**config.mk**
```make
export PLATFORM = asap7
export DESIGN_NAME = usb_rx_pkt_ctrl_flat
export DESIGN_NICKNAME = d
export VERILOG_FILES = /design/src/rtl/usb_rx_pkt_ctrl_if.sv /design/src/rtl/usb_rx_pkt_ctrl.sv /design/src/flat_wrapper.sv
export SDC_FILE = /design/constraint.sdc
export NUM_CORES = 1
export LEC_CHECK = 0
export ABC_CLOCK_PERIOD_IN_PS = 650
export BUFFER_PORTS_ARGS = -buffer_cell BUFx3_ASAP7_75t_R
export CORE_MARGIN = 1
export CORE_UTILIZATION = 50
export CORNER = TC
export DETAILED_ROUTE_END_ITERATION = 8
export HOLD_SLACK_MARGIN = 15.0
export PLACE_DENSITY = 0.86
export SYNTH_ARGS = -nofsm -noshare
export SYNTH_HDL_FRONTEND = slang
export SYNTH_SLANG_ARGS = --single-unit
```
**constraint.sdc**
```tcl
# times in ps, capacitances in fF
create_clock -name clk -period 650 [get_ports clk]
set_clock_uncertainty 5 [all_clocks]
set_input_delay 32.5 -clock clk [delete_from_list [all_inputs] [get_ports clk]]
set_output_delay 32.5 -clock clk [all_outputs]
set_load 2 [all_outputs]
```
**src/rtl/usb_rx_pkt_ctrl_if.sv**
```systemverilog
`default_nettype none
// ============================================================================
//  Module      : usb_rx_pkt_ctrl_if
//  Description : Signal bundle for usb_rx_pkt_ctrl. It groups the receiver
//                FIFO read side, the forwarded byte stream and the
//                per-packet status.
//                slave  - view of the packet controller
//                master - view of the environment (receiver FIFO + consumer)
//  Ports       : none (signal container only)
//  Revision    : 1.0 - initial release
// ============================================================================
interface usb_rx_pkt_ctrl_if;
    // receiver side
    logic       rcving;
    logic       r_error;
    logic       empty;
    logic       full;
    logic [7:0] r_data;
    logic       r_enable;
    // forwarded stream
    logic [7:0] out_data;
    logic       out_valid;
    logic       out_ready;
    logic       out_first;
    // packet status
    logic       pkt_done;
    logic [6:0] pkt_len;
    logic       pkt_err;
    logic       pid_err;
    logic       busy;

    modport slave (
        input  rcving, r_error, empty, full, r_data, out_ready,
        output r_enable, out_data, out_valid, out_first,
               pkt_done, pkt_len, pkt_err, pid_err, busy
    );

    modport master (
        output rcving, r_error, empty, full, r_data, out_ready,
        input  r_enable, out_data, out_valid, out_first,
               pkt_done, pkt_len, pkt_err, pid_err, busy
    );
endinterface
`default_nettype wire

```
**src/rtl/usb_rx_pkt_ctrl.sv**
```systemverilog
`default_nettype none
// ============================================================================
//  Module      : usb_rx_pkt_ctrl
//  Description : Packet-level read sequencer behind the USB receiver FIFO.
//                Pops bytes, validates the PID byte, forwards payload on a
//                valid/ready stream and reports a one-cycle packet-complete
//                pulse with length and error flags.
//  Ports       : clk    - system clock, rising edge
//                n_rst  - asynchronous active-low reset
//                bus    - usb_rx_pkt_ctrl_if.slave
//                         in : rcving, r_error, empty, full, r_data, out_ready
//                         out: r_enable (combinational), out_data, out_valid,
//                              out_first, pkt_done, pkt_len, pkt_err,
//                              pid_err, busy (all registered)
//  Parameters  : MAX_LEN - max bytes per packet including PID (1..127)
//  Revision    : 1.0 - initial release
// ============================================================================
module usb_rx_pkt_ctrl #(
    parameter int MAX_LEN = 64
) (
    input  wire logic         clk,
    input  wire logic         n_rst,
    usb_rx_pkt_ctrl_if.slave  bus
);

    typedef enum logic [1:0] {
        IDLE   = 2'd0,
        ACTIVE = 2'd1,
        FLUSH  = 2'd2,
        DONE   = 2'd3
    } state_t;

    localparam logic [6:0] MAX_LEN_C = 7'(MAX_LEN);

    state_t     state_q;
    logic [6:0] count_q;
    logic       err_s_q;
    logic       pid_s_q;
    logic [7:0] out_data_q;
    logic       out_valid_q;
    logic       out_first_q;
    logic       pkt_done_q;
    logic [6:0] pkt_len_q;
    logic       pkt_err_q;
    logic       pid_err_q;
    logic       busy_q;

    logic can_take;
    logic accept;
    logic first_byte;
    logic pid_ok;
    logic pop;
    logic load;
    logic eop;
    logic to_done;

    // Output register can take a new byte if it is free or being drained now.
    assign can_take   = !out_valid_q || bus.out_ready;
    assign accept     = out_valid_q && bus.out_ready;
    assign first_byte = (count_q == 7'd0);
    assign pid_ok     = (bus.r_data[3:0] == ~bus.r_data[7:4]);

    // FLUSH drains regardless of the output stage; ACTIVE pops only when the
    // popped byte has somewhere to go.
    assign pop = (((state_q == ACTIVE) && can_take) || (state_q == FLUSH))
                 && !bus.empty;

    // A popped byte is forwarded unless it is a bad PID, beyond MAX_LEN, or
    // popped in the same cycle the receiver flags an error.
    assign load = (state_q == ACTIVE) && pop && !bus.r_error
                  && (first_byte ? pid_ok : (count_q != MAX_LEN_C));

    // End of packet: receiver finished, FIFO drained, output stage clear.
    // In ACTIVE this implies no pop (FIFO is empty).
    assign eop     = !bus.rcving && bus.empty && can_take;
    assign to_done = eop && (((state_q == ACTIVE) && !bus.r_error)
                             || (state_q == FLUSH));

    always_ff @(posedge clk or negedge n_rst) begin
        if (!n_rst) begin
            state_q     <= IDLE;
            count_q     <= 7'd0;
            err_s_q     <= 1'b0;
            pid_s_q     <= 1'b0;
            out_data_q  <= 8'h00;
            out_valid_q <= 1'b0;
            out_first_q <= 1'b0;
            pkt_done_q  <= 1'b0;
            pkt_len_q   <= 7'd0;
            pkt_err_q   <= 1'b0;
            pid_err_q   <= 1'b0;
            busy_q      <= 1'b0;
        end else begin
            pkt_done_q <= 1'b0;

            // Output stage: a load in the same cycle as an accept gives a
            // back-to-back transfer; the stage is otherwise held until taken.
            if (load) begin
                out_data_q  <= bus.r_data;
                out_valid_q <= 1'b1;
                out_first_q <= first_byte;
            end else if (accept) begin
                out_valid_q <= 1'b0;
                out_first_q <= 1'b0;
            end

            // Status is latched on the edge that enters DONE so it lines up
            // with the pkt_done pulse.
            if (to_done) begin
                pkt_done_q <= 1'b1;
                pkt_len_q  <= count_q;
                pkt_err_q  <= err_s_q || (count_q == 7'd0);
                pid_err_q  <= pid_s_q;
            end

            case (state_q)
                IDLE: begin
                    if (bus.rcving || !bus.empty) begin
                        state_q <= ACTIVE;
                        busy_q  <= 1'b1;
                        count_q <= 7'd0;
                        err_s_q <= 1'b0;
                        pid_s_q <= 1'b0;
                    end
                end
                ACTIVE: begin
                    if (bus.full && bus.rcving) begin
                        err_s_q <= 1'b1;
                    end
                    if (bus.r_error) begin
                        err_s_q <= 1'b1;
                        state_q <= FLUSH;
                    end else if (pop) begin
                        if (load) begin
                            count_q <= count_q + 7'd1;
                        end else if (first_byte) begin
                            pid_s_q <= 1'b1;
                            state_q <= FLUSH;
                        end else begin
                            err_s_q <= 1'b1;
                            state_q <= FLUSH;
                        end
                    end else if (to_done) begin
                        state_q <= DONE;
                    end
                end
                FLUSH: begin
                    if (to_done) begin
                        state_q <= DONE;
                    end
                end
                DONE: begin
                    state_q <= IDLE;
                    busy_q  <= 1'b0;
                end
                default: begin
                    state_q <= IDLE;
                    busy_q  <= 1'b0;
                end
            endcase
        end
    end

    assign bus.r_enable  = pop;
    assign bus.out_data  = out_data_q;
    assign bus.out_valid = out_valid_q;
    assign bus.out_first = out_first_q;
    assign bus.pkt_done  = pkt_done_q;
    assign bus.pkt_len   = pkt_len_q;
    assign bus.pkt_err   = pkt_err_q;
    assign bus.pid_err   = pid_err_q;
    assign bus.busy      = busy_q;

endmodule
`default_nettype wire

```
**src/flat_wrapper.sv**
```systemverilog
// flat-port wrapper written by rule: the top's interface ports become plain ports
module usb_rx_pkt_ctrl_flat 
#(
    parameter int MAX_LEN = 64
)
  (clk, n_rst, bus_rcving, bus_r_error, bus_empty, bus_full, bus_r_data, bus_out_ready, bus_r_enable, bus_out_data, bus_out_valid, bus_out_first, bus_pkt_done, bus_pkt_len, bus_pkt_err, bus_pid_err, bus_busy);
  usb_rx_pkt_ctrl_if bus_i ();
  input  wire logic clk;
  input  wire logic n_rst;
  input wire logic [$bits(bus_i.rcving)-1:0] bus_rcving;
  input wire logic [$bits(bus_i.r_error)-1:0] bus_r_error;
  input wire logic [$bits(bus_i.empty)-1:0] bus_empty;
  input wire logic [$bits(bus_i.full)-1:0] bus_full;
  input wire logic [$bits(bus_i.r_data)-1:0] bus_r_data;
  input wire logic [$bits(bus_i.out_ready)-1:0] bus_out_ready;
  output wire logic [$bits(bus_i.r_enable)-1:0] bus_r_enable;
  output wire logic [$bits(bus_i.out_data)-1:0] bus_out_data;
  output wire logic [$bits(bus_i.out_valid)-1:0] bus_out_valid;
  output wire logic [$bits(bus_i.out_first)-1:0] bus_out_first;
  output wire logic [$bits(bus_i.pkt_done)-1:0] bus_pkt_done;
  output wire logic [$bits(bus_i.pkt_len)-1:0] bus_pkt_len;
  output wire logic [$bits(bus_i.pkt_err)-1:0] bus_pkt_err;
  output wire logic [$bits(bus_i.pid_err)-1:0] bus_pid_err;
  output wire logic [$bits(bus_i.busy)-1:0] bus_busy;
  assign bus_i.rcving = bus_rcving;
  assign bus_i.r_error = bus_r_error;
  assign bus_i.empty = bus_empty;
  assign bus_i.full = bus_full;
  assign bus_i.r_data = bus_r_data;
  assign bus_i.out_ready = bus_out_ready;
  assign bus_r_enable = bus_i.r_enable;
  assign bus_out_data = bus_i.out_data;
  assign bus_out_valid = bus_i.out_valid;
  assign bus_out_first = bus_i.out_first;
  assign bus_pkt_done = bus_i.pkt_done;
  assign bus_pkt_len = bus_i.pkt_len;
  assign bus_pkt_err = bus_i.pkt_err;
  assign bus_pid_err = bus_i.pid_err;
  assign bus_busy = bus_i.busy;
  usb_rx_pkt_ctrl #(.MAX_LEN(MAX_LEN)) u_core (.clk(clk), .n_rst(n_rst), .bus(bus_i));
endmodule
```
==> metrics.md, run 1 <==
| Metric | Value |
|---|---|
| Status | completed |
| Most frequent cells in the layout | BUFx3 (36), INVx1 (33), DFFASRHQNx1 (32), TIEHIx1 (32), BUFx2 (26) |
| Rows | 25 |
| Ys async rst share | 100% |
| CP max stage cell | DFFASRHQNx1 |
| Avg WL per Cell | 1.39 um |
| Seq/Total Area, Yosys | 48.2% |
| GRT Residual Overflow | 0 |
| Final Slew Violations | 0 |
| Routed Wire Length | 445 um |
| PD cells | 7650 nW/um^2 |
| Largest net degree at the start of global routing | 33 |
| Die ar. | 82.7 um^2 |
| Max-Cap Viols | 0 |
| First-pass GRT wire length | 725 um |
| Boundary pin count | 37 |
| Worst Tran Pin Value | 156 ps |
| Reg2Reg Capture Point | u_core.state_q[0] |
| Vias | 1811 |
| Final setup TNS | 0 ps |
| Antenna diode count | 0 |
| Worst slew margin | 51.2% |
| Clock root buffer | BUFx2 |
| VDD IR max | 0.00141 V |
| CTS tree | built |
| Port bufs | 36 |
| Post-Syn Instances | 182 |
| Placed Instance Area | 30.4 um^2 |
| Top cells by area, synth | DFFASRHQNx1 (48%), NAND2x1 (7.6%), OA21x2 (6.5%) |
| Sink Count | 32 |
| HP Class | input port to flop |
| Vias per inst | 5.66 |
| Die Wd | 9.09 um |
| Period Utilization, post-route | 51.5% |
| RSZ-0062 raised after global routing | false |
| Worst Path Max Fanout | 21 |
| Final Net Count | 284 |
| DRT antenna net count | 0 |
| Vias in the first global route | 1719 |
| Num CTS Buffers | 5 |
| CP Launch Type | flop |
| Critical path's largest stage delay | 97 ps |
| CTS max path bufs | 2 |
| Min Tclk post-route | 335 ps |
| Yosys reg bits | 32 |
| Critical-path cell list | INVx1 > AND5x2 > OAI21x1 > OA211x2 > INVx1 |
| M2 WL | 156 um |
| Hold Fails Final Rpt | 0 |
| Final instance area | 32.7 um^2 |
| Reg2Reg Depth | 5 |
| H-Tree Level Count | 2 |
| Worst-Skew Late Latency | 51 ps |
| Gr usage total | 7.10% |
| CP most frequent cell | INVx1 |
| Crit Path Category | flop to flop |
| Total iterations of the first detailed-routing run | 2 |
| P_leak | 23.3 nW |
| Reg2Reg Setup Slack | 315 ps |
| CP endpoint | u_core.state_q[0] |
| Synth top area share | 48.2% |
| Resized cells post-CTS | 0 |
| Initial Util | 53.1% |
| Distinct cells, synth | 27 |
| GPL Wtd Cong | 0.505 |
| Commonest non-fill, non-tap cell in the layout | BUFx3 |
| M4 wire len | 50 um |
| Critical path startpoint | u_core.state_q[0] |
| Area leader, netlist | DFFASRHQNx1 |
| Top sig layer | M5 |
| Yosys warns | 1 |
| Ys flop type | DFFASRHQNx1 |
| # setup viols final | 0 |
| Syn Std Cell Area | 25.2 um^2 |
| Die H | 9.09 um |
| CP Capture Type | flop |
| Fraction of layout cells with a size suffix above 1 | 38.9% |
| Mean post-synth cell area | 0.138 um^2 |
| WP data required | 683 ps |
| M3 WL | 223 um |
| Maximum clock frequency | 2.98 GHz |
| Final Power | 0.250 mW |
| Initial DRC Count | 68 |
| Placed cells | 291 |
| Area Growth Syn to Fin | 30.0% |
| Crit path DAT | 368 ps |
| Post-DP HPWL | 321 um |
| R2R Path Start | u_core.state_q[0] |
| Finished Layout Cells | 320 |
| Final Hold Slack | 19.3 ps |
| DRC errors left | 0 |
| Core Region | 47.4 um^2 |
| CTS clock-pin slew for the worst setup and hold paths | 31 ps |
-- final cells by class --
| cell class | instances | area [um^2] |
|---|---|---|
| tie | 32 | 1.40 |
| timing repair buffer | 57 | 4.68 |
| fill | 265 | 14.7 |
| clock buffer | 7 | 0.714 |
| sequential | 32 | 12.1 |
| clock inverter | 1 | 0.0729 |
| inverter | 36 | 1.65 |
| multi-input combinational | 105 | 10.6 |
| tap | 50 | 1.46 |
-- kinds of logic after synthesis --
family / share of synthesized area (%)
AOI/OAI and AO/OA: 18.9
buffers and inverters: 9.44
other: 0.174
DFF: 48.2
xor gates and xnor gates: 2.55
and+or+nand+nor: 20.7
-- metrics by stage --
step / util [%] / setup slack, ps
6_report: 69.0 / 315
4_1_cts: 68.9 / 319
2_1_floorplan: - / 397
5_1_grt: 69.0 / 304
3_3_place_gp: 64.2 / 327
3_5_place_dp: 64.2 / 322
-- cell usage after synthesis, types with 2 or more instances --
master / instances
AND2x2: 11
AND3x1: 3
AND5x2: 2
AO21x1: 18
AO32x1: 2
AOI21x1: 3
BUFx2: 4
BUFx3: 2
DFFASRHQNx1: 32
INVx1: 33
INVx3: 2
NAND2x1: 22
OA211x2: 2
OA21x2: 16
OAI21x1: 5
OR3x1: 9
OR4x1: 3
XOR2x2: 4
-- state kept, by name (all words and copies together), names as in the netlist --
name / cells
u_core.bus.busy: 1
u_core.bus.out_data: 8
u_core.bus.out_first: 1
u_core.bus.out_valid: 1
u_core.bus.pid_err: 1
u_core.bus.pkt_done: 1
u_core.bus.pkt_err: 1
u_core.bus.pkt_len: 7
u_core.count_q: 7
u_core.err_s_q: 1
u_core.pid_s_q: 1
u_core.state_q: 2
-- per-layer routing --
| metal | track usage [%] | vias to the layer above |
|---|---|---|
| M1 | - | 725 |
| M4 | 3.77 | 17 |
| M3 | 14.0 | 91 |
| M5 | 2.65 | 0 |
| M7 | 0 | - |
| M6 | 0 | 0 |
| M2 | 14.4 | 978 |
-- how the worst min path moves through the flow --
stage               slack, ps  depth (start not counted)          start                   end
floorplan                   6                          0          n_rst       u_core.bus.busy
global placement           43                          1          n_rst   u_core.bus.pkt_done
detailed placement         43                          1          n_rst   u_core.bus.pkt_done
CTS                        16                          4  bus_out_ready  u_core.bus.out_first
global route               17                          4      bus_empty        u_core.err_s_q
finish                     19                          4      bus_empty        u_core.err_s_q
-- report_power, final --
group / leakage, nW / switching, mW / internal, mW / total (mW)
registers: 5.24 / 0.0131 / 0.0790 / 0.0921
clock network: 0.895 / 0.0195 / 0.0187 / 0.0382
logic: 17.1 / 0.0554 / 0.0645 / 0.120
-- what timing repair did --
item                                   4_1_cts  5_1_grt
setup buffers                                0        0
endpoints found under the hold margin       43        1
hold buffers                                20        1
-- critical path: cells and delay by family (launching register included) --
kind,cells,cell delay (ps)
compound gates,2,124
flops,1,97
buf+inv,2,47
simple gates,1,44
Power figures use the tool's default switching activity.
==> inputs of run 2 (changes only) <==
--- a/config.mk
+++ b/config.mk
@@ -5,14 +5,14 @@
 export SDC_FILE = /design/constraint.sdc
 export NUM_CORES = 1
 export LEC_CHECK = 0
-export ABC_CLOCK_PERIOD_IN_PS = 650
+export ABC_CLOCK_PERIOD_IN_PS = 289
 export BUFFER_PORTS_ARGS = -buffer_cell BUFx3_ASAP7_75t_R
 export CORE_MARGIN = 1
 export CORE_UTILIZATION = 50
 export CORNER = TC
 export DETAILED_ROUTE_END_ITERATION = 8
 export HOLD_SLACK_MARGIN = 15.0
-export PLACE_DENSITY = 0.86
+export PLACE_DENSITY = 0.89
 export SYNTH_ARGS = -nofsm -noshare
 export SYNTH_HDL_FRONTEND = slang
 export SYNTH_SLANG_ARGS = --single-unit
==> constraint.sdc (replaced) <==
# times in ps, capacitances in fF
create_clock -name clk -period 289 [get_ports clk]
set_clock_uncertainty 5 [all_clocks]
set_input_delay 14.45 -clock clk [delete_from_list [all_inputs] [get_ports clk]]
set_output_delay 14.45 -clock clk [all_outputs]
set_load 2 [all_outputs]
==> metrics.md, run 2 (synthesized netlist as in run 1, its figures left out) <==
| Metric | Value |
|---|---|
| Status | completed (unchanged) |
| Port bufs | 36 (unchanged) |
| Die H | 9.09 um (unchanged) |
| Num CTS Buffers | 5 (unchanged) |
| GRT Residual Overflow | 0 (unchanged) |
| Clock root buffer | BUFx2 (unchanged) |
| Routed Wire Length | 479 um (was 445 um) |
| DRC errors left | 0 (unchanged) |
| RSZ-0062 raised after global routing | false (unchanged) |
| Critical-path cell list | OR2x2 > AND5x2 > OAI21x1 > BUFx3 > INVx3 > AO21x1 > BUFx2 (was INVx1 > AND5x2 > OAI21x1 > OA211x2 > INVx1) |
| Hold Path Cell Cnt | 5 (was 4) |
| CTS clock-pin slew for the worst setup and hold paths | 30 ps (was 31 ps) |
| Min Tclk post-route | 280 ps (was 335 ps) |
| CP bufs+invs | 3 (was 2) |
| Core Region | 47.4 um^2 (unchanged) |
| Worst Tran Pin Value | 143 ps (was 156 ps) |
| P_leak | 26.0 nW (was 23.3 nW) |
| Placed Instance Area | 31.1 um^2 (was 30.4 um^2) |
| Initial DRC Count | 11 (was 68) |
| Boundary pin count | 37 (unchanged) |
| Most frequent cells in the layout | BUFx3 (44), BUFx2 (41), INVx1 (33) (was BUFx3 (36), INVx1 (33), DFFASRHQNx1 (32), TIEHIx1 (32), BUFx2 (26)) |
| Hold Fails Final Rpt | 0 (unchanged) |
| Gr usage total | 7.85% (was 7.10%) |
| CTS tree | built (unchanged) |
| Final Net Count | 307 (was 284) |
| WP data required | 320 ps (was 683 ps) |
| Top delay family on crit path | simple AND/OR/NAND/NOR gates (was compound AO/OA/AOI/OAI gates) |
| Largest net degree at the start of global routing | 33 (unchanged) |
| Maximum clock frequency | 3.58 GHz (was 2.98 GHz) |
| Max-Cap Viols | 0 (unchanged) |
| Worst slew margin | 55.3% (was 51.2%) |
| Worst-Skew Late Latency | 50 ps (was 51 ps) |
| DRT antenna net count | 0 (unchanged) |
| Final setup TNS | 0 ps (unchanged) |
| Post-DP HPWL | 333 um (was 321 um) |
| Vias | 1918 (was 1811) |
| CTS max path bufs | 2 (unchanged) |
| Crit Path Category | flop to flop (unchanged) |
| CP Capture Type | flop (unchanged) |
| PD cells | 17100 nW/um^2 (was 7650 nW/um^2) |
| Resized cells post-CTS | 0 (unchanged) |
| Avg WL per Cell | 1.40 um (was 1.39 um) |
| HP Class | input port to flop (unchanged) |
| Antenna diode count | 0 (unchanged) |
| Crit path DAT | 311 ps (was 368 ps) |
| Stages on the worst setup path | 7 (was 5) |
| Period Utilization, post-route | 96.8% (was 51.5%) |
| Vias per inst | 5.59 (was 5.66) |
| H-Tree Level Count | 2 (unchanged) |
| Sink Count | 32 (unchanged) |
| Area Growth Syn to Fin | 37.1% (was 30.0%) |
| Final instance area | 34.5 um^2 (was 32.7 um^2) |
| Max FFs per register | 8 (unchanged) |
| CP Launch Type | flop (unchanged) |
| Rows | 25 (unchanged) |
| Initial Util | 53.1% (unchanged) |
| Final Power | 0.591 mW (was 0.250 mW) |
| Critical path's largest stage delay | 69 ps (was 97 ps) |
| Fraction of layout cells with a size suffix above 1 | 43.7% (was 38.9%) |
| Worst Path Max Fanout | 12 (was 21) |
| Die ar. | 82.7 um^2 (unchanged) |
| Commonest non-fill, non-tap cell in the layout | BUFx3 (unchanged) |
| Die Wd | 9.09 um (unchanged) |
| Final Slew Violations | 0 (unchanged) |
| Final Hold Slack | 18.6 ps (was 19.3 ps) |
| GPL Wtd Cong | 0.506 (was 0.505) |
| Vias in the first global route | 1897 (was 1719) |
| CP max stage cell | DFFASRHQNx1 (unchanged) |
| # setup viols final | 0 (unchanged) |
| Reg2Reg Depth | 7 (was 5) |
| VDD IR max | 0.00326 V (was 0.00141 V) |
| First-pass GRT wire length | 808 um (was 725 um) |
| Total iterations of the first detailed-routing run | 3 (was 2) |
-- run 2: metal layers --
layer	vias to the layer above	wire, um	GRT usage, %
M1	771	-	-
M2	1023	161	15.2
M3	104	248	16.3
M4	20	53	3.93
M5	0	15	2.81
M6	0	0	0
M7	-	0	0
-- run 2: stage by stage --
| step | instances | utilization (%) | setup WS, ps |
|---|---|---|---|
| final | 343 | 72.8 | 9.28 |
| after CTS | 343 | 72.8 | 11.0 |
| after global routing | 343 | 72.8 | 0.633 |
| after floorplan | 213 | - | 36.2 |
| after detailed placement | 299 | 65.6 | 21.5 |
| after global placement | 299 | 65.6 | 28.1 |
-- run 2: layout make-up --
class,count,area [um^2]
clock buffer,7,0.714
clock inverter,1,0.0729
fill,224,12.9
inverter,36,1.65
multi-input combinational,105,10.6
sequential,32,12.1
tap,50,1.46
tie,32,1.40
timing repair buffer,80,6.47
-- run 2: worst paths after layout --
check,start,to,slack [ps]
min in group asynchronous,n_rst,u_core.bus.pkt_len[1],22
worst min-delay path,bus_out_ready,u_core.bus.out_valid,19
worst max-delay path,u_core.bus.out_valid,u_core.bus.out_data[1],9
worst max register to register,u_core.bus.out_valid,u_core.bus.out_data[1],9
worst min register to register,u_core.pid_s_q,u_core.bus.pid_err,61
max in group asynchronous,n_rst,u_core.bus.out_valid,220
-- run 2: report_power, final --
part | internal [mW] | total (mW) | switching [mW] | leakage (nW)
clock | 0.0421 | 0.0866 | 0.0446 | 0.895
sequential | 0.178 | 0.198 | 0.0206 | 5.24
combinational | 0.166 | 0.306 | 0.140 | 19.9
total | 0.386 | 0.591 | 0.205 | 26.0
-- run 2: worst min-delay path: stages --
cell and delay, ps:
BUFx2 14, BUFx3 16, BUFx2 18, OR2x2 21
NAND2x1 9
-- run 2: what timing repair did --
item | CTS | global route
hold buffers | 36 | 0
endpoints found under the hold margin | 46 | 0
setup buffers | 0 | 0
==> inputs of run 3 (changes only) <==
--- a/config.mk
+++ b/config.mk
@@ -7,12 +7,14 @@
 export LEC_CHECK = 0
 export ABC_CLOCK_PERIOD_IN_PS = 289
 export BUFFER_PORTS_ARGS = -buffer_cell BUFx3_ASAP7_75t_R
+export CAP_MARGIN = 5
 export CORE_MARGIN = 1
 export CORE_UTILIZATION = 50
 export CORNER = TC
 export DETAILED_ROUTE_END_ITERATION = 8
 export HOLD_SLACK_MARGIN = 15.0
 export PLACE_DENSITY = 0.89
+export SETUP_SLACK_MARGIN = 20.0
 export SYNTH_ARGS = -nofsm -noshare
 export SYNTH_HDL_FRONTEND = slang
 export SYNTH_SLANG_ARGS = --single-unit
==> metrics.md, run 3 (synthesized netlist as in run 1, its figures left out) <==
| Metric | Value |
|---|---|
| Fillcell total | 224 (unchanged) |
| PD cells | 16700 nW/um^2 (was 17100 nW/um^2) |
| Reg2Reg Depth | 6 (was 7) |
| HP Class | input port to flop (unchanged) |
| Reg2Reg Setup Slack | 26 ps (was 9 ps) |
| Largest net degree at the start of global routing | 33 (unchanged) |
| Fraction of layout cells with a size suffix above 1 | 43.9% (was 43.7%) |
| CP Capture Type | flop (unchanged) |
| Critical path startpoint | u_core.bus.out_valid (unchanged) |
| Final setup TNS | 0 ps (unchanged) |
| CTS max path bufs | 2 (unchanged) |
| H-Tree Level Count | 2 (unchanged) |
| GRT Max-Usage Layer | M3 (unchanged) |
| Max-Cap Viols | 0 (unchanged) |
| Grt M4 use | 3.88% (was 3.93%) |
| Min Tclk post-route | 263 ps (was 280 ps) |
| CTS clock-pin slew for the worst setup and hold paths | 31 ps (was 30 ps) |
| Final Net Count | 308 (was 307) |
| Status | completed (unchanged) |
| P_leak | 26.1 nW (was 26.0 nW) |
| Die H | 9.09 um (unchanged) |
| Num CTS Buffers | 5 (unchanged) |
| Rows | 25 (unchanged) |
| Clock root buffer | BUFx2 (unchanged) |
| Vias per inst | 5.60 (was 5.59) |
| Total iterations of the first detailed-routing run | 4 (was 3) |
| Final WS setup | 25.9 ps (was 9.28 ps) |
| Gr usage total | 7.77% (was 7.85%) |
| Most frequent cells in the layout | BUFx3 (45), BUFx2 (41), INVx1 (33) (was BUFx3 (44), BUFx2 (41), INVx1 (33)) |
| Sink Count | 32 (unchanged) |
| Placed cells | 299 (unchanged) |
| Vias | 1926 (was 1918) |
| Crit path DAT | 292 ps (was 311 ps) |
| Die Wd | 9.09 um (unchanged) |
| Crit Path Category | flop to flop (unchanged) |
| Worst Path Max Fanout | 12 (unchanged) |
| VDD IR max | 0.00325 V (was 0.00326 V) |
| CTS tree | built (unchanged) |
| Maximum clock frequency | 3.80 GHz (was 3.58 GHz) |
| Antenna diode count | 0 (unchanged) |
| Hold Fails Final Rpt | 0 (unchanged) |
| Die ar. | 82.7 um^2 (unchanged) |
| DP Worst Slack | 21.5 ps (unchanged) |
| CP Launch Type | flop (unchanged) |
| Core Region | 47.4 um^2 (unchanged) |
| WP data required | 318 ps (was 320 ps) |
| Period Utilization, post-route | 91.0% (was 96.8%) |
| R2R Path Start | u_core.bus.out_valid (unchanged) |
| First-pass GRT wire length | 805 um (was 808 um) |
| Vias in the first global route | 1858 (was 1897) |
| Commonest non-fill, non-tap cell in the layout | BUFx3 (unchanged) |
| Routed Wire Length | 474 um (was 479 um) |
| Post-DP HPWL | 333 um (unchanged) |
| GRT Residual Overflow | 0 (unchanged) |
| Avg WL per Cell | 1.38 um (was 1.40 um) |
| Port bufs | 36 (unchanged) |
| DRT antenna net count | 0 (unchanged) |
| CP max stage cell | DFFASRHQNx1 (unchanged) |
| M2 usage | 15.3% (was 15.2%) |
| M3 Resource Use GR | 16.4% (was 16.3%) |
| Hold Path Cell Cnt | 5 (unchanged) |
| Final Slew Violations | 0 (unchanged) |
| Initial Util | 53.1% (unchanged) |
| Finished Layout Cells | 344 (was 343) |
| DRC errors left | 0 (unchanged) |
| Worst-Skew Late Latency | 51 ps (was 50 ps) |
| Hold path start | bus_out_ready (unchanged) |
| Critical path's largest stage delay | 63 ps (was 69 ps) |
| Boundary pin count | 37 (unchanged) |
| GPL Wtd Cong | 0.506 (unchanged) |
| Worst Tran Pin Value | 140 ps (was 143 ps) |
| Resized cells post-CTS | 0 (unchanged) |
| Final Hold Slack | 17.9 ps (was 18.6 ps) |
| # setup viols final | 0 (unchanged) |
| RSZ-0062 raised after global routing | false (unchanged) |
| Area Growth Syn to Fin | 37.5% (was 37.1%) |
| Initial DRC Count | 7 (was 11) |
| Worst slew margin | 56.3% (was 55.3%) |
| Critical-path cell list | OR2x2 > AND5x2 > OAI21x1 > BUFx3 > OR4x1 > NAND2x1 (was OR2x2 > AND5x2 > OAI21x1 > BUFx3 > INVx3 > AO21x1 > BUFx2) |
| Max FFs per register | 8 (unchanged) |
-- run 3: cell type report --
type                    instances  area [um^2]  share of cell area (%)
multi-input cells             105         10.6                    30.7
well taps                      50         1.46                    4.21
clock buffers                   7        0.714                    2.06
repair buffers                 81         6.56                    19.0
tie cells                      32         1.40                    4.05
inverters                      36         1.65                    4.76
flip-flops and latches         32         12.1                    35.1
clock inverters                 1       0.0729                   0.211
-- run 3: worst max-delay path, delay by kind of cell, from the launching register on --
kind	cells	cell delay [ps]
buffers and inverters	1	31
AO/OA/AOI/OAI	1	16
AND/OR/NAND/NOR	4	129
flip-flops	1	63
-- run 3: through the flow --
| step | power (mW) | utilization (%) | cell area, um^2 |
|---|---|---|---|
| 4_1_cts | 0.579 | 73.0 | 34.6 |
| 2_1_floorplan | 0.399 | - | 26.5 |
| 6_report | 0.577 | 73.0 | 34.6 |
| 3_3_place_gp | 0.479 | 65.6 | 31.1 |
| 3_5_place_dp | 0.482 | 65.6 | 31.1 |
| 5_1_grt | 0.597 | 73.0 | 34.6 |
-- run 3: worst paths after layout --
kind,to
setup / recovery,u_core.count_q[5]
min in group asynchronous,u_core.bus.pkt_len[1]
setup reg to reg,u_core.count_q[5]
max in group asynchronous,u_core.bus.busy
hold / removal,u_core.bus.out_valid
hold reg to reg,u_core.bus.pid_err
-- run 3: where the power goes --
part / internal, mW / switching [mW] / total [mW] / leakage [nW]
registers: 0.178 / 0.0203 / 0.198 / 5.24
logic: 0.156 / 0.136 / 0.292 / 19.9
clock network: 0.0421 / 0.0450 / 0.0871 / 0.895
-- run 3: routing by layer --
layer  routed length, um  part of all wire (%)
M2                   163                    34
M5                    12                   2.5
M6                     0                     0
M3                   240                    51
M4                    58                    12
M7                     0                     0
-- run 3: repair_timing --
item,CTS,global route
hold buffers,36,0
hold endpoints to repair,46,0
setup endpoints to repair,2,0
setup buffers,1,0
